This design was run with a modified .lib file in place of the original IHP SG13G2 PDK's. Gate delays, capacitances and power were changed (see the excerpt below), so these are not the results of the original IHP SG13G2. The PDK's .lef, .gds and wire RC files are unchanged.

`config.mk`:
```
export PLATFORM = ihp-sg13g2
export DESIGN_NAME = nonrestoring_divider
export DESIGN_NICKNAME = d
export VERILOG_FILES = /design/src/rtl/arith_pkg.sv /design/src/rtl/divider_datapath.sv /design/src/rtl/nonrestoring_divider.sv
export SDC_FILE = /design/constraint.sdc
export NUM_CORES = 1
export LEC_CHECK = 0
export ABC_AREA = 1
export BUFFER_PORTS_ARGS = -buffer_cell sg13g2_buf_2
export CORE_MARGIN = 22
export CORE_UTILIZATION = 33
export CTS_CLUSTER_DIAMETER = 200
export DETAILED_ROUTE_END_ITERATION = 10
export LIB_FILES = /design/modified/sg13g2_stdcell_typ_1p20V_25C.lib
export PLACE_DENSITY = 0.64
export SYNTH_ARGS = -nofsm -noshare
export SYNTH_HDL_FRONTEND = slang
export SYNTH_SLANG_ARGS = --single-unit
```
`constraint.sdc`:
```
create_clock -name clk -period 2.5 [get_ports clk]
set_clock_uncertainty 0.05 [all_clocks]
set_input_delay 0.375 -clock clk [delete_from_list [all_inputs] [get_ports clk]]
set_output_delay 0.375 -clock clk [all_outputs]
set_load 0.02 [all_outputs]
```
`src/rtl/arith_pkg.sv`:
```
// Shared definitions for the arithmetic lab unit: divider FSM states,
// default operand width and the iteration-counter sizing helper.
package arith_pkg;

    typedef enum logic [1:0] {
        IDLE = 2'd0,
        ITER = 2'd1,
        FIX  = 2'd2,
        DONE = 2'd3
    } div_state_t;

    localparam int DIV_WIDTH = 8;

    // Bits needed to hold an iteration count of 0..w inclusive.
    function automatic int cnt_width(input int w);
        return $clog2(w + 1);
    endfunction

endpackage

```
`src/rtl/divider_datapath.sv`:
```
// Non-restoring divider datapath: A/Q/M registers, operand signs and the
// final sign correction of quotient and remainder.
module divider_datapath #(
    parameter int WIDTH = 8
) (
    input  logic             clk,
    input  logic             rst_n,
    input  logic             load,
    input  logic             step,
    input  logic             fix,
    input  logic [WIDTH-1:0] dividend,
    input  logic [WIDTH-1:0] divisor,
    output logic [WIDTH-1:0] quotient,
    output logic [WIDTH-1:0] remainder
);

    logic signed [WIDTH:0] a_q;
    logic signed [WIDTH:0] m_q;
    logic [WIDTH-1:0]      q_q;
    logic                  q_neg;
    logic                  r_neg;

    logic [WIDTH-1:0]      dividend_abs;
    logic [WIDTH-1:0]      divisor_abs;
    logic signed [WIDTH:0] a_shift;
    logic signed [WIDTH:0] sum_or_diff;
    logic signed [WIDTH:0] a_fix;
    logic                  m_zero;
    logic [WIDTH-1:0]      q_signed;
    logic [WIDTH-1:0]      r_mag;

    // Magnitudes fit in WIDTH unsigned bits, so the most-negative operand
    // becomes 2^(WIDTH-1) rather than wrapping.
    always_comb begin
        dividend_abs = dividend[WIDTH-1] ? (~dividend + 1'b1) : dividend;
        divisor_abs  = divisor[WIDTH-1]  ? (~divisor + 1'b1)  : divisor;
        a_shift      = {a_q[WIDTH-1:0], q_q[WIDTH-1]};
        sum_or_diff  = a_q[WIDTH] ? (a_shift + m_q) : (a_shift - m_q);
        a_fix        = a_q[WIDTH] ? (a_q + m_q) : a_q;
        m_zero       = (m_q == '0);
        q_signed     = q_neg ? (~q_q + 1'b1) : q_q;
        // Divide-by-zero never iterates, so Q still holds |dividend|.
        r_mag        = m_zero ? q_q : a_fix[WIDTH-1:0];
    end

    always_ff @(posedge clk or negedge rst_n) begin
        if (!rst_n) begin
            a_q       <= '0;
            m_q       <= '0;
            q_q       <= '0;
            q_neg     <= 1'b0;
            r_neg     <= 1'b0;
            quotient  <= '0;
            remainder <= '0;
        end else if (load) begin
            a_q   <= '0;
            q_q   <= dividend_abs;
            m_q   <= {1'b0, divisor_abs};
            q_neg <= dividend[WIDTH-1] ^ divisor[WIDTH-1];
            r_neg <= dividend[WIDTH-1];
        end else if (step) begin
            a_q <= sum_or_diff;
            q_q <= {q_q[WIDTH-2:0], ~sum_or_diff[WIDTH]};
        end else if (fix) begin
            a_q       <= a_fix;
            quotient  <= m_zero ? '1 : q_signed;
            remainder <= r_neg ? (~r_mag + 1'b1) : r_mag;
        end
    end

endmodule

```
`src/rtl/nonrestoring_divider.sv`:
```
// Sequential signed non-restoring divider: controller FSM, iteration
// counter, start/busy/done handshake and exception flags.
module nonrestoring_divider
    import arith_pkg::*;
#(
    parameter int WIDTH = DIV_WIDTH
) (
    input  logic             clk,
    input  logic             rst_n,
    input  logic             start,
    input  logic [WIDTH-1:0] dividend,
    input  logic [WIDTH-1:0] divisor,
    output logic             busy,
    output logic             done,
    output logic [WIDTH-1:0] quotient,
    output logic [WIDTH-1:0] remainder,
    output logic             div_by_zero,
    output logic             overflow,
    output div_state_t       dbg_state
);

    // Handshake: start is sampled only in IDLE; busy covers ITER and FIX;
    // done is high for exactly the DONE cycle, results valid from then on.
    localparam int CNT_W = cnt_width(WIDTH);
    localparam logic [CNT_W-1:0] CNT_LOAD = CNT_W'(WIDTH);
    localparam logic [WIDTH-1:0] MOST_NEG = {1'b1, {(WIDTH-1){1'b0}}};

    div_state_t       state;
    div_state_t       state_next;
    logic [CNT_W-1:0] count;
    logic             load;
    logic             step;
    logic             fix;
    logic             dz_pend;
    logic             ovf_pend;

    always_ff @(posedge clk or negedge rst_n) begin
        if (!rst_n) state <= IDLE;
        else        state <= state_next;
    end

    always_comb begin
        state_next = state;
        case (state)
            IDLE: if (start) state_next = (divisor == '0) ? FIX : ITER;
            ITER: if (count == CNT_W'(1)) state_next = FIX;
            FIX:  state_next = DONE;
            DONE: state_next = IDLE;
            default: state_next = IDLE;
        endcase
    end

    always_comb begin
        load      = (state == IDLE) && start;
        step      = (state == ITER);
        fix       = (state == FIX);
        busy      = (state == ITER) || (state == FIX);
        done      = (state == DONE);
        dbg_state = state;
    end

    always_ff @(posedge clk or negedge rst_n) begin
        if (!rst_n)    count <= '0;
        else if (load) count <= CNT_LOAD;
        else if (step) count <= count - 1'b1;
    end

    // Exception conditions are captured at start and published at FIX.
    always_ff @(posedge clk or negedge rst_n) begin
        if (!rst_n) begin
            dz_pend     <= 1'b0;
            ovf_pend    <= 1'b0;
            div_by_zero <= 1'b0;
            overflow    <= 1'b0;
        end else if (load) begin
            dz_pend     <= (divisor == '0);
            ovf_pend    <= (dividend == MOST_NEG) && (divisor == '1);
            div_by_zero <= 1'b0;
            overflow    <= 1'b0;
        end else if (fix) begin
            div_by_zero <= dz_pend;
            overflow    <= ovf_pend;
        end
    end

    divider_datapath #(.WIDTH(WIDTH)) u_datapath (
        .clk       (clk),
        .rst_n     (rst_n),
        .load      (load),
        .step      (step),
        .fix       (fix),
        .dividend  (dividend),
        .divisor   (divisor),
        .quotient  (quotient),
        .remainder (remainder)
    );

endmodule

```
`ihp-sg13g2_excerpts/config.mk`:
```
# From ihp-sg13g2/config.mk (excerpt)
# The design's config.mk overrides what is set with ?=.
export DONT_USE_CELLS += \
sg13g2_lgcp_1 \
sg13g2_sighold \
sg13g2_slgcp_1 \
sg13g2_dfrbp_2
export MIN_ROUTING_LAYER    ?= Metal2
export MAX_ROUTING_LAYER    ?= Metal5
```
`ihp-sg13g2_excerpts/tech.lef`:
```
# From ihp-sg13g2/lef/sg13g2_tech.lef (excerpt)
LAYER Metal2
  TYPE ROUTING ;
  DIRECTION VERTICAL ;
  PITCH 0.48 ;
  WIDTH 0.20 ;
END Metal2
LAYER Metal3
  TYPE ROUTING ;
  DIRECTION HORIZONTAL ;
  PITCH 0.42 ;
  WIDTH 0.20 ;
END Metal3
LAYER Metal4
  TYPE ROUTING ;
  DIRECTION VERTICAL ;
  PITCH 0.48 ;
  WIDTH 0.20 ;
END Metal4
LAYER Metal5
  TYPE ROUTING ;
  DIRECTION HORIZONTAL ;
  PITCH 0.42 ;
  WIDTH 0.20 ;
END Metal5
# From ihp-sg13g2/lef/sg13g2_stdcell.lef (excerpt)
SITE CoreSite
  CLASS CORE ;
  SIZE 0.48 BY 3.78 ;
END CoreSite
```
`ihp-sg13g2_excerpts/setRC.tcl`:
```
# From ihp-sg13g2/setRC.tcl (excerpt)
# kohm/um and pF/um, for estimates until the routed wires are extracted.
set_layer_rc -layer Metal2 -resistance 2.53519E-03 -capacitance 1.69121E-04
set_layer_rc -layer Metal3 -resistance 1.54329E-03 -capacitance 1.82832E-04
set_layer_rc -layer Metal4 -resistance 6.31424E-04 -capacitance 1.66454E-04
set_layer_rc -layer Metal5 -resistance 6.84051E-04 -capacitance 8.57431E-05
set_wire_rc -signal -resistance 2.07259E-03 -capacitance 1.73072E-04
set_wire_rc -clock -resistance 2.48603E-03 -capacitance 1.44812E-04
```
`ihp-sg13g2_excerpts/modified/cells.lib`:
```
/* modified .lib: these are not the original PDK's values */
/* An excerpt, not the whole library; the values are the modified ones that the flow read. Cells:
   for some kinds of gate, the type with the most total area after synthesis (run 1). Some cells of
   the worst setup path after layout (run 1) are included. Some of that path's arcs have their delay
   table, with only the index points near the path's slews and loads. Further tables are examples,
   with their first few index points only. Everything else is left out. */
/* /design/modified/sg13g2_stdcell_typ_1p20V_25C.lib (modified) */
library (sg13g2_stdcell_typ_1p20V_25C) {
  delay_model : table_lookup;
  capacitive_load_unit (1,pf);
  leakage_power_unit : "1pW";
  time_unit : "1ns";
  voltage_unit : "1V";
  nom_voltage : 1.2;
  power_lut_template (POWER_7x7ds1) {
    variable_1 : input_transition_time;
    variable_2 : total_output_net_capacitance;
  }
  lu_table_template (TIMING_DELAY_7x7ds1) {
    variable_1 : input_net_transition;
    variable_2 : total_output_net_capacitance;
  }
  power_lut_template (passive_POWER_7x1ds1) {
    variable_1 : input_transition_time;
  }
  cell (sg13g2_a21oi_1) {
    area : 9.072;
    cell_leakage_power : 182.018;
    pin (Y) {
      direction : "output";
      function : "!((A1*A2)+B1)";
      max_capacitance : 0.3;
      timing () {
        related_pin : "A1";
        timing_sense : negative_unate;
        timing_type : combinational;
        cell_rise (TIMING_DELAY_7x7ds1) {
          index_1 ("0.0186, 0.0966");
          index_2 ("0.001, 0.0234");
          values ( \
            "0.0558231, 0.212657", \
            "0.0864509, 0.251283" \
          );
        }
      }
    }
    pin (A1) {
      direction : "input";
      capacitance : 0.00352629;
    }
    pin (A2) {
      direction : "input";
      capacitance : 0.0035679;
    }
    pin (B1) {
      direction : "input";
      capacitance : 0.0033676;
    }
  }
  cell (sg13g2_buf_1) {
    area : 7.2576;
    cell_leakage_power : 153.341;
    pin (X) {
      direction : "output";
      function : "A";
      max_capacitance : 0.3;
    }
    pin (A) {
      direction : "input";
      capacitance : 0.00233129;
    }
  }
  cell (sg13g2_buf_8) {
    area : 23.5872;
    pin (X) {
      direction : "output";
      function : "A";
      max_capacitance : 2.4;
      timing () {
        related_pin : "A";
        timing_sense : positive_unate;
        timing_type : combinational;
        cell_rise (TIMING_DELAY_7x7ds1) {
          index_1 ("0.0966, 0.174");
          index_2 ("0.001, 0.1872");
          values ( \
            "0.152696, 0.273343", \
            "0.19279, 0.316637" \
          );
        }
      }
    }
    pin (A) {
      direction : "input";
      capacitance : 0.00882275;
    }
  }
  cell (sg13g2_dfrbpq_1) {
    area : 48.9888;
    cell_leakage_power : 796.405;
    pin (Q) {
      direction : "output";
      function : "IQ";
      max_capacitance : 0.3;
    }
    pin (CLK) {
      direction : "input";
      capacitance : 0.00326822;
      internal_power () {
        rise_power (passive_POWER_7x1ds1) {
          index_1 ("0.0186, 0.0966");
          values ( \
            "0.00938978, 0.00906142" \
          );
        }
      }
    }
    pin (D) {
      direction : "input";
      capacitance : 0.00167515;
    }
    pin (RESET_B) {
      direction : "input";
      capacitance : 0.00600226;
    }
    ff (IQ,IQN) {
      clear : "RESET_B'";
      clocked_on : "CLK";
      next_state : "D";
    }
  }
  cell (sg13g2_dfrbpq_2) {
    area : 50.8032;
    pin (Q) {
      direction : "output";
      function : "IQ";
      max_capacitance : 0.6;
      timing () {
        related_pin : "CLK";
        timing_sense : non_unate;
        timing_type : rising_edge;
        cell_fall (TIMING_DELAY_7x7ds1) {
          index_1 ("0.0186, 0.0966");
          index_2 ("0.001, 0.0468");
          values ( \
            "0.195151, 0.268128", \
            "0.239116, 0.312009" \
          );
        }
      }
    }
    pin (CLK) {
      direction : "input";
      capacitance : 0.00327929;
    }
    pin (D) {
      direction : "input";
      capacitance : 0.00167947;
    }
    pin (RESET_B) {
      direction : "input";
      capacitance : 0.00605425;
    }
    ff (IQ,IQN) {
      clear : "RESET_B'";
      clocked_on : "CLK";
      next_state : "D";
    }
  }
  cell (sg13g2_inv_1) {
    area : 5.4432;
    cell_leakage_power : 99.5451;
    pin (Y) {
      direction : "output";
      function : "!(A)";
      max_capacitance : 0.3;
    }
    pin (A) {
      direction : "input";
      capacitance : 0.0042725;
    }
  }
  cell (sg13g2_inv_8) {
    area : 18.144;
    pin (Y) {
      direction : "output";
      function : "!(A)";
      max_capacitance : 2.4;
      timing () {
        related_pin : "A";
        timing_sense : negative_unate;
        timing_type : combinational;
        cell_fall (TIMING_DELAY_7x7ds1) {
          index_1 ("0.0186, 0.0966");
          index_2 ("0.001, 0.1872");
          values ( \
            "0.0261368, 0.118596", \
            "0.0509791, 0.193333" \
          );
        }
      }
    }
    pin (A) {
      direction : "input";
      capacitance : 0.0334515;
    }
  }
  cell (sg13g2_mux2_1) {
    area : 18.144;
    cell_leakage_power : 310.387;
    pin (X) {
      direction : "output";
      function : "(!S*A0)+(S*A1)";
      max_capacitance : 0.3;
      timing () {
        related_pin : "A0";
        timing_sense : positive_unate;
        timing_type : combinational;
        cell_rise (TIMING_DELAY_7x7ds1) {
          index_1 ("0.0186, 0.0966, 0.174");
          index_2 ("0.001, 0.0234");
          values ( \
            "0.106535, 0.201764", \
            "0.154424, 0.250102", \
            "0.187012, 0.283894" \
          );
        }
      }
    }
    pin (A0) {
      direction : "input";
      capacitance : 0.00336447;
    }
    pin (A1) {
      direction : "input";
      capacitance : 0.00349038;
    }
    pin (S) {
      direction : "input";
      capacitance : 0.00611088;
    }
  }
  cell (sg13g2_nand2_1) {
    area : 7.2576;
    cell_leakage_power : 81.2456;
    pin (Y) {
      direction : "output";
      function : "!(A*B)";
      max_capacitance : 0.3;
      timing () {
        related_pin : "B";
        timing_sense : negative_unate;
        timing_type : combinational;
        cell_fall (TIMING_DELAY_7x7ds1) {
          index_1 ("0.0186, 0.0966");
          index_2 ("0.001, 0.0234");
          values ( \
            "0.0406706, 0.148683", \
            "0.0692455, 0.19147" \
          );
        }
      }
      internal_power () {
        related_pin : "B";
        rise_power (POWER_7x7ds1) {
          index_1 ("0.0186, 0.0966");
          index_2 ("0.001, 0.0234");
          values ( \
            "0.00214833, 0.00231082", \
            "0.00198032, 0.00216089" \
          );
        }
      }
    }
    pin (A) {
      direction : "input";
      capacitance : 0.00369399;
    }
    pin (B) {
      direction : "input";
      capacitance : 0.00381199;
    }
  }
  cell (sg13g2_nor2_1) {
    area : 7.2576;
    cell_leakage_power : 122.727;
    pin (Y) {
      direction : "output";
      function : "!(A+B)";
      max_capacitance : 0.3;
    }
    pin (A) {
      direction : "input";
      capacitance : 0.00346638;
    }
    pin (B) {
      direction : "input";
      capacitance : 0.00332773;
    }
  }
  cell (sg13g2_nor2_2) {
    area : 10.8864;
    pin (Y) {
      direction : "output";
      function : "!(A+B)";
      max_capacitance : 0.3;
      timing () {
        related_pin : "B";
        timing_sense : negative_unate;
        timing_type : combinational;
        cell_rise (TIMING_DELAY_7x7ds1) {
          index_1 ("0.0186, 0.0966");
          index_2 ("0.001, 0.0234, 0.039");
          values ( \
            "0.0360306, 0.115208, 0.168171", \
            "0.0598385, 0.154561, 0.208713" \
          );
        }
      }
    }
    pin (A) {
      direction : "input";
      capacitance : 0.00661578;
    }
    pin (B) {
      direction : "input";
      capacitance : 0.00638892;
    }
  }
  cell (sg13g2_o21ai_1) {
    area : 9.072;
    cell_leakage_power : 107.644;
    pin (Y) {
      direction : "output";
      function : "!((A1+A2)*B1)";
      max_capacitance : 0.3;
      timing () {
        related_pin : "A1";
        timing_sense : negative_unate;
        timing_type : combinational;
        cell_rise (TIMING_DELAY_7x7ds1) {
          index_1 ("0.0186, 0.0966, 0.174");
          index_2 ("0.001, 0.0234, 0.039");
          values ( \
            "0.10962, 0.366748, 0.542814", \
            "0.156371, 0.419892, 0.596422", \
            "0.18677, 0.465375, 0.64255" \
          );
        }
      }
    }
    pin (A1) {
      direction : "input";
      capacitance : 0.00472017;
    }
    pin (A2) {
      direction : "input";
      capacitance : 0.00467684;
    }
    pin (B1) {
      direction : "input";
      capacitance : 0.00449348;
    }
  }
  cell (sg13g2_or2_1) {
    area : 9.072;
    cell_leakage_power : 180.385;
    pin (X) {
      direction : "output";
      function : "(A+B)";
      max_capacitance : 0.3;
      timing () {
        related_pin : "A";
        timing_sense : positive_unate;
        timing_type : combinational;
        cell_rise (TIMING_DELAY_7x7ds1) {
          index_1 ("0.0186, 0.0966");
          index_2 ("0.001, 0.0234");
          values ( \
            "0.06764, 0.146809", \
            "0.112236, 0.192034" \
          );
        }
      }
    }
    pin (A) {
      direction : "input";
      capacitance : 0.00286375;
    }
    pin (B) {
      direction : "input";
      capacitance : 0.00266466;
    }
  }
  cell (sg13g2_xnor2_1) {
    area : 14.5152;
    cell_leakage_power : 270.726;
    pin (Y) {
      direction : "output";
      function : "!(A^B)";
      max_capacitance : 0.3;
      timing () {
        related_pin : "A";
        timing_sense : non_unate;
        timing_type : combinational;
        cell_rise (TIMING_DELAY_7x7ds1) {
          index_1 ("0.0186, 0.0966");
          index_2 ("0.001, 0.0234");
          values ( \
            "0.069083, 0.236747", \
            "0.104061, 0.2776" \
          );
        }
      }
      internal_power () {
        related_pin : "B";
        rise_power (POWER_7x7ds1) {
          index_1 ("0.0186, 0.0966, 0.174");
          index_2 ("0.001, 0.0234");
          values ( \
            "0.0102615, 0.0102189", \
            "0.00982654, 0.0100299", \
            "0.00983373, 0.0100479" \
          );
        }
      }
    }
    pin (A) {
      direction : "input";
      capacitance : 0.0081516;
    }
    pin (B) {
      direction : "input";
      capacitance : 0.00737805;
    }
  }
}
```
The following results are with the modified .lib, not the original.
==> Yosys cells after proc, flatten, opt, wreduce, memory -nomap -nowiden <==
Cells that the tools add are included.
{ "word_totals": {"out_inout_bits": 22, "ff_bits": 53, "elab_cells": 71} }
{ "classes": {"bitwise": 8, "eq_ne": 8, "reduce_logical": 11, "addsub": 8, "muxes": 23} }
{ "op_table": {"columns": ["operator", "n"], "rows": [
  ["8-bit two-way mux", 8],
  ["9-bit two-way mux", 5],
  ["8-bit by 1-bit adder with 8-bit output (second input constant)", 4],
  ["8-bit NOT", 4],
  ["9-bit adder", 2],
  ["8-bit equality test (second input constant)", 2],
  ["9-bit logical NOT", 1],
  ["9-bit subtractor", 1],
  ["8-bit logical NOT", 1],
  ["4-bit two-way mux", 2],
  ["2-bit one-hot mux with 4 select lines", 1],
  ["2-bit two-way mux", 3],
  ["2-bit equality test (second input constant)", 2],
  ["4-bit by 1-bit equality test with 1-bit output (second input constant)", 1],
  ["1-bit two-way mux", 4],
  ["2-bit nonzero test", 2],
  ["4-bit by 1-bit subtractor with 4-bit output (second input constant)", 1],
  ["1-bit NOT", 3],
  ["3-bit AND reduction", 1],
  ["3-bit nonzero test", 1],
  ["2-bit by 1-bit equality test with 1-bit output (second input constant)", 1],
  ["1-bit logical AND", 2],
  ["2-bit logical NOT", 1],
  ["2-bit by 1-bit != test with 1-bit output (second input constant)", 1],
  ["4 further kinds", 4]
]} }

==> Longest topological paths before layout <==
Gate-level depths: netlist (run 1).
{ "logic_depth": {"ltp_word": 6, "depth_mapped": 21, "ltp_nobuf": 21} }

==> Hierarchy <==
From an unflattened synthesis (run 1), not the netlist that was laid out.
{ "hier_totals": {"cells_unflattened": 536, "hier_area_um2": 6797.9} }
{ "modules_own_cells": {"columns": ["module", "cells_each", "instances", "area_each_um2"], "rows": [
  ["divider_datapath", 461, 1, 5785.4],
  ["nonrestoring_divider", 75, 1, 1012.4]
]} }

==> Worst setup path before layout (run 1) <==
Ideal clock, no wire load.
{ "synth_path": {"path_type": "reg2reg", "startpoint": "reg u_datapath.m_q[0]", "endpoint": "reg u_datapath.remainder[7]", "t_required_ns": 2.307, "slack_ns": 0.158, "path_buffers": 1, "period_less_slack_ns": 2.342, "arrival_time_ns": 2.149, "path_stages_with_launch": 18, "path_cell_list": "dfrbpq_1 > nor2_2 > nand3_1 > nor2_2 > nand2b_2 > nor3_2 > buf_8 > a21oi_2 > nor2_2 > nand2_2 > nor2_2 > nor2b_2 > nand2_2 > inv_1 > a21oi_1 > nand2_1 > nand3_1 > nand2_1"} }
{ "synth_between": {"elab_chain_len": 6, "word_cells_on_any_way": 7, "classes_between": "2 x add/sub; 3 x mux; 1 x bitwise; 1 x reduce/logical"} }
{ "synth_rtl": {"columns": ["item", "line_no", "text"], "rows": [
  ["start: declaration", "divider_datapath.sv:18", "logic signed [WIDTH:0] m_q;"],
  ["start signal: assignment", "divider_datapath.sv:58", "m_q <= {1'b0, divisor_abs};"],
  ["9-bit adder", "divider_datapath.sv:39", "a_fix = a_q[WIDTH] ? (a_q + m_q) : a_q;"],
  ["9-bit two-way mux", "divider_datapath.sv:39", null],
  ["8-bit two-way mux *", "divider_datapath.sv:43", "r_mag = m_zero ? q_q : a_fix[WIDTH-1:0];"],
  ["8-bit NOT", "divider_datapath.sv:67", "remainder <= r_neg ? (~r_mag + 1'b1) : r_mag;"],
  ["8-bit by 1-bit adder with 8-bit output", "divider_datapath.sv:67", null],
  ["8-bit two-way mux *", "divider_datapath.sv:67", null],
  ["end signal: assignment", "divider_datapath.sv:67", null],
  ["end: declaration", "divider_datapath.sv:14", "output logic [WIDTH-1:0] remainder"]
]} }
Every way passes the cells marked *; elsewhere a longest branch is shown, timed or not.
A chain may end at the register's enable or synchronous reset.

==> Worst setup path in the final report (run 1) <==
{ "layout_path": {"startpoint": "reg u_datapath.m_q[1]", "endpoint": "reg u_datapath.remainder[7]"} }
Same word-level chain as after synthesis.

==> The excerpt's cells in the synthesized netlist (run 1) <==
{ "synth_cell_usage": {"columns": ["cell_type", "n", "area_um2"], "rows": [
  ["dfrbpq_1", 53, 2596.4],
  ["nand2_1", 111, 805.6],
  ["xnor2_1", 32, 464.5],
  ["nor2_1", 61, 442.7],
  ["a21oi_1", 39, 353.8],
  ["inv_1", 61, 332.0],
  ["o21ai_1", 20, 181.4],
  ["buf_1", 18, 130.6],
  ["nor2_2", 4, 43.5],
  ["buf_8", 1, 23.6],
  ["mux2_1", 1, 18.1],
  ["or2_1", 1, 9.1],
  ["other types (20)", 118, 1236.8],
  ["total", 520, 6638.2]
]} }

==> Slew, load and delay along the final worst setup path (run 1) <==
With extracted wires. A load is pins plus wire; the timer also models wire resistance, so a delay can differ from the table's value at that load.
{ "layout_launch": {"path_type": "reg2reg", "launch_clock_arrival_ns": 0.3209} }
{ "layout_arcs": {"columns": ["cell_type", "arc", "edges", "input_wire_delay_ns", "in_slew_ns", "fanout", "load_cap_pF", "arc_delay_ns", "t_out_ns"], "rows": [
  ["dfrbpq_2", "CLK -> Q", "rise -> fall", 0.0000, 0.0591, 3, 0.0188, 0.2463, 0.5671],
  ["nor2_2", "B -> Y", "fall -> rise", 0.0001, 0.0485, 2, 0.0163, 0.1031, 0.6703],
  ["nand3_1", "C -> Y", "rise -> fall", 0.0001, 0.0995, 2, 0.0106, 0.1674, 0.8378],
  ["nor2_2", "A -> Y", "fall -> rise", 0.0001, 0.1290, 2, 0.0129, 0.1272, 0.9651],
  ["nand2b_2", "B -> Y", "rise -> fall", 0.0001, 0.0905, 2, 0.0122, 0.0886, 1.0539],
  ["nor3_2", "C -> Y", "fall -> rise", 0.0002, 0.0677, 1, 0.0098, 0.1178, 1.1718],
  ["buf_8", "A -> X", "rise -> rise", 0.0001, 0.1166, 4, 0.0609, 0.2015, 1.3734],
  ["inv_8", "A -> Y", "rise -> fall", 0.0014, 0.0740, 5, 0.0257, 0.0607, 1.4355],
  ["nand2_2", "B -> Y", "fall -> rise", 0.0000, 0.0401, 1, 0.0101, 0.0525, 1.4880],
  ["nand2_2", "A -> Y", "rise -> fall", 0.0001, 0.0593, 2, 0.0174, 0.0910, 1.5791],
  ["nor2_2", "A -> Y", "fall -> rise", 0.0002, 0.0779, 2, 0.0135, 0.1129, 1.6922],
  ["nand2_2", "A -> Y", "rise -> fall", 0.0002, 0.0942, 2, 0.0105, 0.0847, 1.7770],
  ["nor2_2", "B -> Y", "fall -> rise", 0.0000, 0.0667, 2, 0.0093, 0.0837, 1.8607],
  ["nor2b_2", "B_N -> Y", "rise -> rise", 0.0001, 0.0761, 2, 0.0136, 0.1667, 2.0276],
  ["nand2_2", "A -> Y", "rise -> fall", 0.0001, 0.0897, 2, 0.0184, 0.1069, 2.1346],
  ["nand2_2", "A -> Y", "fall -> rise", 0.0002, 0.0866, 2, 0.0161, 0.0758, 2.2107],
  ["nand2_2", "A -> Y", "rise -> fall", 0.0001, 0.0861, 1, 0.0076, 0.0729, 2.2837],
  ["nand2_2", "A -> Y", "fall -> rise", 0.0000, 0.0527, 1, 0.0103, 0.0512, 2.3349],
  ["nand2_2", "A -> Y", "rise -> fall", 0.0001, 0.0737, 1, 0.0074, 0.0680, 2.4031],
  ["nand3_1", "A -> Y", "fall -> rise", 0.0001, 0.0498, 1, 0.0042, 0.0527, 2.4558],
  ["nand2_1", "B -> Y", "rise -> fall", 0.0000, 0.0867, 1, 0.0030, 0.0766, 2.5325]
]} }
{ "layout_path_end": {"arrival_time_ns": 2.5325, "t_required_ns": 2.6465, "slack_ns": 0.1140} }

The following results are with the modified .lib, not the original.
==> results of run 1 <==
[state kept, by name, summed over array words and instances, names as in the netlist]
name / cells
div_by_zero: 1
u_datapath.q_neg: 1
u_datapath.r_neg: 1
dz_pend: 1
u_datapath.q_q: 8
u_datapath.a_q: 9
u_datapath.m_q: 8
ovf_pend: 1
u_datapath.quotient: 8
count: 4
overflow: 1
u_datapath.remainder: 8
dbg_state: 2
[layout make-up]
| cell class | instances | area, µm² |
|---|---|---|
| Inverter | 65 | 384.7 |
| Multi-Input combinational cell | 378 | 3574 |
| Clock buffer | 12 | 255.8 |
| Fill cell | 1288 | 11990 |
| Sequential cell | 53 | 2605 |
| Timing Repair Buffer | 114 | 994.3 |
[Yosys cell counts]
library cell	n	share of area, %
a21o_1	3	0.57
a21oi_1	39	5.3
a21oi_2	1	0.22
a221oi_1	2	0.44
a22oi_1	17	2.8
buf_1	18	2.0
buf_2	2	0.27
buf_4	3	0.66
buf_8	1	0.36
dfrbpq_1	53	39
inv_1	61	5.0
inv_2	3	0.33
inv_4	1	0.16
mux2_1	1	0.27
nand2_1	111	12
nand2_2	4	0.66
nand2b_1	6	0.82
nand2b_2	1	0.22
nand3_1	33	4.5
nand3b_1	1	0.19
nand4_1	3	0.49
nor2_1	61	6.7
nor2_2	4	0.66
nor2b_1	16	2.2
nor2b_2	1	0.19
nor3_1	8	1.1
nor3_2	2	0.49
nor4_1	1	0.16
o21ai_1	20	2.7
or2_1	1	0.14
xnor2_1	32	7.0
xor2_1	10	2.2
[worst register-to-register path, delay by kind of cell (launching register included)]
kind | cells | stage delay (ns)
and+or+nand+nor | 18 | 1.70
buffers and inverters | 2 | 0.26
DFF | 1 | 0.25
[through the flow]
stage	setup slack (ns)	power [mW]	area, µm²	setup TNS, ns	utilization (%)
6_report	0.1140	5.365	7815	0	39.46
5_1_grt	-0.1155	5.756	7815	-0.4374	39.46
4_1_cts	-0.01640	5.060	7490	-0.01640	37.82
3_5_place_dp	-0.1149	4.536	7187	-0.2010	36.29
3_3_place_gp	-0.03936	4.482	7187	-0.03936	36.29
2_1_floorplan	0.1577	3.818	6639	0	-
[worst min-delay path by stage]
stage	start	endpoint	slack [ns]
finish	divisor[0]	u_datapath.m_q[0]	0.27
CTS	divisor[0]	u_datapath.m_q[0]	0.26
global placement	u_datapath.remainder[7]	u_datapath.remainder[7]	0.31
global route	divisor[0]	u_datapath.m_q[0]	0.26
floorplan	ovf_pend	ovf_pend	0.31
detailed placement	u_datapath.remainder[2]	u_datapath.remainder[2]	0.31
[repair_timing]
action,4_1_cts,5_1_grt
pin swaps,1,19
cloned,0,0
setup buffers,2,20
hold buffers,0,0
setup endpoints to repair,5,8
resized for setup,6,43
[kinds of logic (layout without fill, tap and decap cells)]
logic type / count (synthesis) / in the layout / synth area share, %
AO/OA/AOI/OAI: 82 / 82 / 12.07
flip-flops: 53 / 53 / 39.11
AND/OR/NAND/NOR: 253 / 253 / 30.61
buffers and inverters: 89 / 191 / 8.746
XOR/XNOR: 42 / 42 / 9.184
multiplexers: 1 / 1 / 0.2733
[per-layer routing]
| metal | share of wire, % | wire (µm) | vias to the layer above |
|---|---|---|---|
| Metal1 | - | - | 1907 |
| Metal2 | 51 | 7208 | 1621 |
| Metal3 | 44 | 6279 | 96 |
| Metal4 | 4.4 | 624 | 0 |
| Metal5 | 0 | 0 | - |
[power by group through the flow]
| stage | combinational [mW] | clock, mW | sequential (mW) |
|---|---|---|---|
| after global routing | 3.48 | 0.534 | 1.74 |
| final | 3.16 | 0.502 | 1.70 |
| after detailed placement | 2.83 | 0 | 1.71 |
| after global placement | 2.79 | 0 | 1.69 |
| after CTS | 2.86 | 0.510 | 1.69 |
| after floorplan | 2.14 | 0 | 1.68 |
==> results_dict.tcl, run 1 <==
set metrics [dict create \
    status "complete, no violations" \
    synth.cell_area_um2 6639 \
    cpLargestDelayFamily "simple AND/OR/NAND/NOR gates" \
    worst_hold_check_slack_ns 0.2744 \
    grt_usage_pct 5.350 \
    finalSetupViolations 0 \
    r2r_slack_ns 0.11 \
    power_density_nw_per_um2 686.5 \
    path_depth 20 \
    cts_max_path_buffers 2 \
    r2r-start "u_datapath.m_q[1]" \
    syn2layout_area_growth_pct 17.71 \
    tightestPinTransition_ns 0.4212 \
    finish.net_count 640 \
    wire_per_inst_um 22.69 \
    power.internal_mw 2.967 \
    kind_of_start_point_of_the_critical_path "register" \
    sw_frac_of_total_pct 44.68 \
    clock_insertion_delay_at_the_later_pin_of_the_skew_report_ns 0.32 \
    crit_chain "nor2_2 -> nand3_1 -> nor2_2 -> nand2b_2 -> nor3_2 -> buf_8 -> inv_8 -> nand2_2 -> nand2_2 -> nor2_2 -> nand2_2 -> nor2_2 -> nor2b_2 -> nand2_2 -> nand2_2 -> nand2_2 -> nand2_2 -> nand2_2 -> nand3_1 -> nand2_1" \
    placedCellCount 588 \
    cp_slowest_stage_delay_ns 0.25 \
    drt_iter0_drc 161 \
    std_cell_rows 37 \
    n_tap_cell 0 \
    cts_sinks 53 \
    worst_hold_path.num_cells 3 \
    r2r.worst_path.cells 20 \
    min_path_type "in2reg" \
    fin_crit_sh_pct 95.44 \
    cts_htree_levels 3 \
    clk_transition_reported_paths_ns 0.06 \
    design.die.area_um2 34530 \
    drtAntennaViolNets 0 \
    yosysWarningCount 1 \
    cp-endpoint "u_datapath.remainder[7]" \
    ys_types 32 \
    grt_util_metal4_pct 0.03990 \
    io_buffer_count 40 \
    cap_violations 0 \
    globalRouteOverflowTotal 0 \
    worstPathRequired_ns 2.65 \
    combPwrFrac_pct 58.9 \
    post_synth.cell_area_avg_um2 12.77 \
    cts-buffers-inserted 9 \
    wl_mm 14.11 \
    power.share.clock_pct 9.4 \
    io_pins 41 \
    worst_setup_path_class "reg2reg" \
    fanout_violations 0 \
    grt_setup_unrepaired "yes" \
    slew_headroom_pct 83.20 \
    final_cell_count_no_fill 622 \
    final-hold-violation-count 0 \
    globalRoutemetal3Util_pct 8.967 \
    min_period_ns 2.386 \
    die-width_um 185.8 \
    root_buf_cell "buf_8" \
    p_sw_mw 2.397 \
    grt_first_pass_wirelength_mm 21.31 \
    leakagePower_nw 973.2 \
    number_of_max_slew_violations_in_the_final_report 0 \
    grt_max_degree 9 \
    global_route.usage.metal2_pct 12.83 \
    power_frac_seq_pct 31.8 \
    r2r-end "u_datapath.remainder[7]" \
    ys_seq_elements 53 \
    crit_path_top_delay_cell "dfrbpq_2" \
    critical_path.most_common_cell "nand2_2" \
    vias 3624 \
    mappedNetlistNets 539 \
    drt_first_pass_iters 4 \
    n_antenna_cell 0 \
    core_um2 19800 \
    drive_gt1_share_pct 19.13 \
    critPathCaptureType "register" \
    gp_congestion 0.5038 \
    synthesis.instances 520 \
    tritoncts "built" \
    fmax_mhz 419.1 \
    die_h_um 185.8 \
    mostFrequentLayoutCell "nand2_1" \
    crit_arrival_ns 2.53 \
    grt_most_used_layer "Metal2" \
    number_of_antenna_violations_at_the_first_check_in_global_routing 0 \
    critical_path.n_buffers_inverters 2 \
    via_count_of_the_first_global_routing_pass 3577 \
    dp.final_hpwl_mm 11.05 \
    maximum_fanout_encountered_on_the_critical_timing_path 5 \
    starting_density_of_the_core_pct 33.52 \
    vdd_ir_drop_max_uv 12020 \
    synth_sequential_area_ratio_pct 39.11 \
    detailed_route_vias_per_instance 5.826 \
    crit_path_start "u_datapath.m_q[1]" \
    route.detailed.drc 0 \
    layout_common_cells "95 x nand2_1, 62 x buf_1, 58 x nor2_1" \
]
Note: power is estimated with default switching activity, not from simulation.
==> inputs of run 2 (changes only) <==
Settings changed: CTS_BUF_LIST from default to sg13g2_buf_8.
The following results are with the modified .lib, not the original.
==> run 2 against run 1 <==
Net effect: clock power fell by 6.6%; global-route usage barely moved; sequential power barely moved.
==> results_dict.tcl, run 2 (same netlist as run 1, synthesis figures left out) <==
set metrics [dict create \
    worstPathRequired_ns 2.65 \
    r2r_slack_ns 0.11 \
    tritoncts "built" \
    mostFrequentLayoutCell "nand2_1" \
    leakagePower_nw 973.0 \
    root_buf_cell "buf_8" \
    via_count_of_the_first_global_routing_pass 3574 \
    grt_setup_unrepaired "yes" \
    vdd_ir_drop_max_uv 12030 \
    cts_max_path_buffers 2 \
    cap_violations 0 \
    cts-buffers-inserted 9 \
    r2r-end "u_datapath.remainder[7]" \
    final-hold-violation-count 0 \
    crit_arrival_ns 2.53 \
    finish.net_count 640 \
    fmax_mhz 418.9 \
    kind_of_start_point_of_the_critical_path "register" \
    n_tap_cell 0 \
    clock_insertion_delay_at_the_later_pin_of_the_skew_report_ns 0.33 \
    cpLargestDelayFamily "simple AND/OR/NAND/NOR gates" \
    drt_iter0_drc 178 \
    n_antenna_cell 0 \
    status "complete, no violations" \
    min_path_type "in2reg" \
    r2r.worst_path.cells 20 \
    final_cell_count_no_fill 622 \
    drive_gt1_share_pct 18.65 \
    crit_path_start "u_datapath.m_q[1]" \
    drt_first_pass_iters 4 \
    grt_first_pass_wirelength_mm 21.28 \
    cts_hold_buf 0 \
    critPathCaptureType "register" \
    critical_path.n_buffers_inverters 2 \
    io_pins 41 \
    fillerInstances 1296 \
    vias 3627 \
    path_depth 20 \
    std_cell_rows 37 \
    critical_path.most_common_cell "nand2_2" \
    min_period_ns 2.387 \
    fanout_violations 0 \
    syn2layout_area_growth_pct 17.30 \
    dp.final_hpwl_mm 11.05 \
    worst_setup_path_class "reg2reg" \
    detailed_route_vias_per_instance 5.831 \
    max_ffs_per_register 9 \
    core_um2 19800 \
    max_flop_register "u_datapath.a_q" \
    maximum_fanout_encountered_on_the_critical_timing_path 5 \
    cp-endpoint "u_datapath.remainder[7]" \
    crit_chain "nor2_2 -> nand3_1 -> nor2_2 -> nand2b_2 -> nor3_2 -> buf_8 -> inv_8 -> nand2_2 -> nand2_2 -> nor2_2 -> nand2_2 -> nor2_2 -> nor2b_2 -> nand2_2 -> nand2_2 -> nand2_2 -> nand2_2 -> nand2_2 -> nand3_1 -> nand2_1" \
    totalPowerFinal_mw 5.330 \
    globalRouteOverflowTotal 0 \
    finalSetupViolations 0 \
    cts_sinks 53 \
    route.detailed.drc 0 \
    slew_headroom_pct 83.50 \
    drtAntennaViolNets 0 \
    wire_per_inst_um 22.64 \
    worstHoldStart "divisor[0]" \
    grt_usage_pct 5.344 \
    tightestPinTransition_ns 0.4137 \
    starting_density_of_the_core_pct 33.52 \
    layout_common_cells "95 x nand2_1, 62 x buf_1, 59 x inv_1" \
    fin_crit_sh_pct 95.49 \
    grt_max_degree 9 \
    io_buffer_count 40 \
    worst_hold_path.num_cells 3 \
    r2r-start "u_datapath.m_q[1]" \
    crit_path_top_delay_cell "dfrbpq_2" \
    cp_slowest_stage_delay_ns 0.25 \
    clk_transition_reported_paths_ns 0.06 \
    die-width_um 185.8 \
    placedCellCount 588 \
    number_of_max_slew_violations_in_the_final_report 0 \
    cts_htree_levels 3 \
    number_of_antenna_violations_at_the_first_check_in_global_routing 0 \
    power_density_nw_per_um2 684.4 \
    gp_congestion 0.5038 \
    wl_mm 14.08 \
    die_h_um 185.8 \
    design.die.area_um2 34530 \
]
## run 2: cell count changes in the layout (fill, tap and decap cells not counted)
cell and delta:
buf_4 -3, inv_1 +3
## run 2: worst reg2reg max path: cells and delay by family (launching register included)
| kind | cells | stage delay (ns) |
|---|---|---|
| simple gates | 18 | 1.70 |
| buf+inv | 2 | 0.26 |
| flops | 1 | 0.25 |
## run 2: stage by stage
stage / util (%) / instance area (µm²) / setup TNS [ns] / hold slack (ns) / setup WS [ns]
6_report: 39.32 / 7787 / 0 / 0.2747 / 0.1127
5_1_grt: 39.32 / 7787 / -0.4380 / 0.2608 / -0.1155
3_3_place_gp: 36.29 / 7187 / -0.03936 / 0.3116 / -0.03936
2_1_floorplan: - / 6639 / 0 / 0.3107 / 0.1577
3_5_place_dp: 36.29 / 7187 / -0.2010 / 0.3089 / -0.1149
4_1_cts: 37.68 / 7463 / -0.01830 / 0.2598 / -0.01830
## run 2: how the worst min path moves through the flow
stage / endpoint / slack [ns]
6_report: u_datapath.m_q[0] / 0.27
5_1_grt: u_datapath.m_q[0] / 0.26
4_1_cts: u_datapath.m_q[0] / 0.26
3_5_place_dp: u_datapath.remainder[2] / 0.31
3_3_place_gp: u_datapath.remainder[7] / 0.31
2_1_floorplan: ovf_pend / 0.31
## run 2: layer usage
layer	global-route usage [%]	wire [µm]	vias up
Metal1	-	-	1905
Metal2	12.81	7246	1631
Metal3	8.967	6233	91
Metal4	0.03990	601	0
Metal5	0	0	-
## run 2: where the power goes
| group | switching [mW] | total (mW) | internal [mW] |
|---|---|---|---|
| Combinational | 1.91 | 3.16 | 1.25 |
| Clock | 0.236 | 0.469 | 0.233 |
| Sequential | 0.253 | 1.70 | 1.45 |
## run 2: area by class of cell
| cell class | count | area [µm²] | area share (%) |
|---|---|---|---|
| clock inverter | 3 | 16.33 | 0.2097 |
| multi-input combinational | 378 | 3574 | 45.90 |
| clock buffer | 9 | 212.3 | 2.726 |
| timing repair buffer | 114 | 994.3 | 12.77 |
| sequential | 53 | 2605 | 33.46 |
| inverter | 65 | 384.7 | 4.939 |
## run 2: timing repair
action                                  in CTS  in global routing
endpoints found under the setup margin       5                  8
setup buffers                                2                 20
pin swaps                                    1                 19
resized for setup                            6                 43
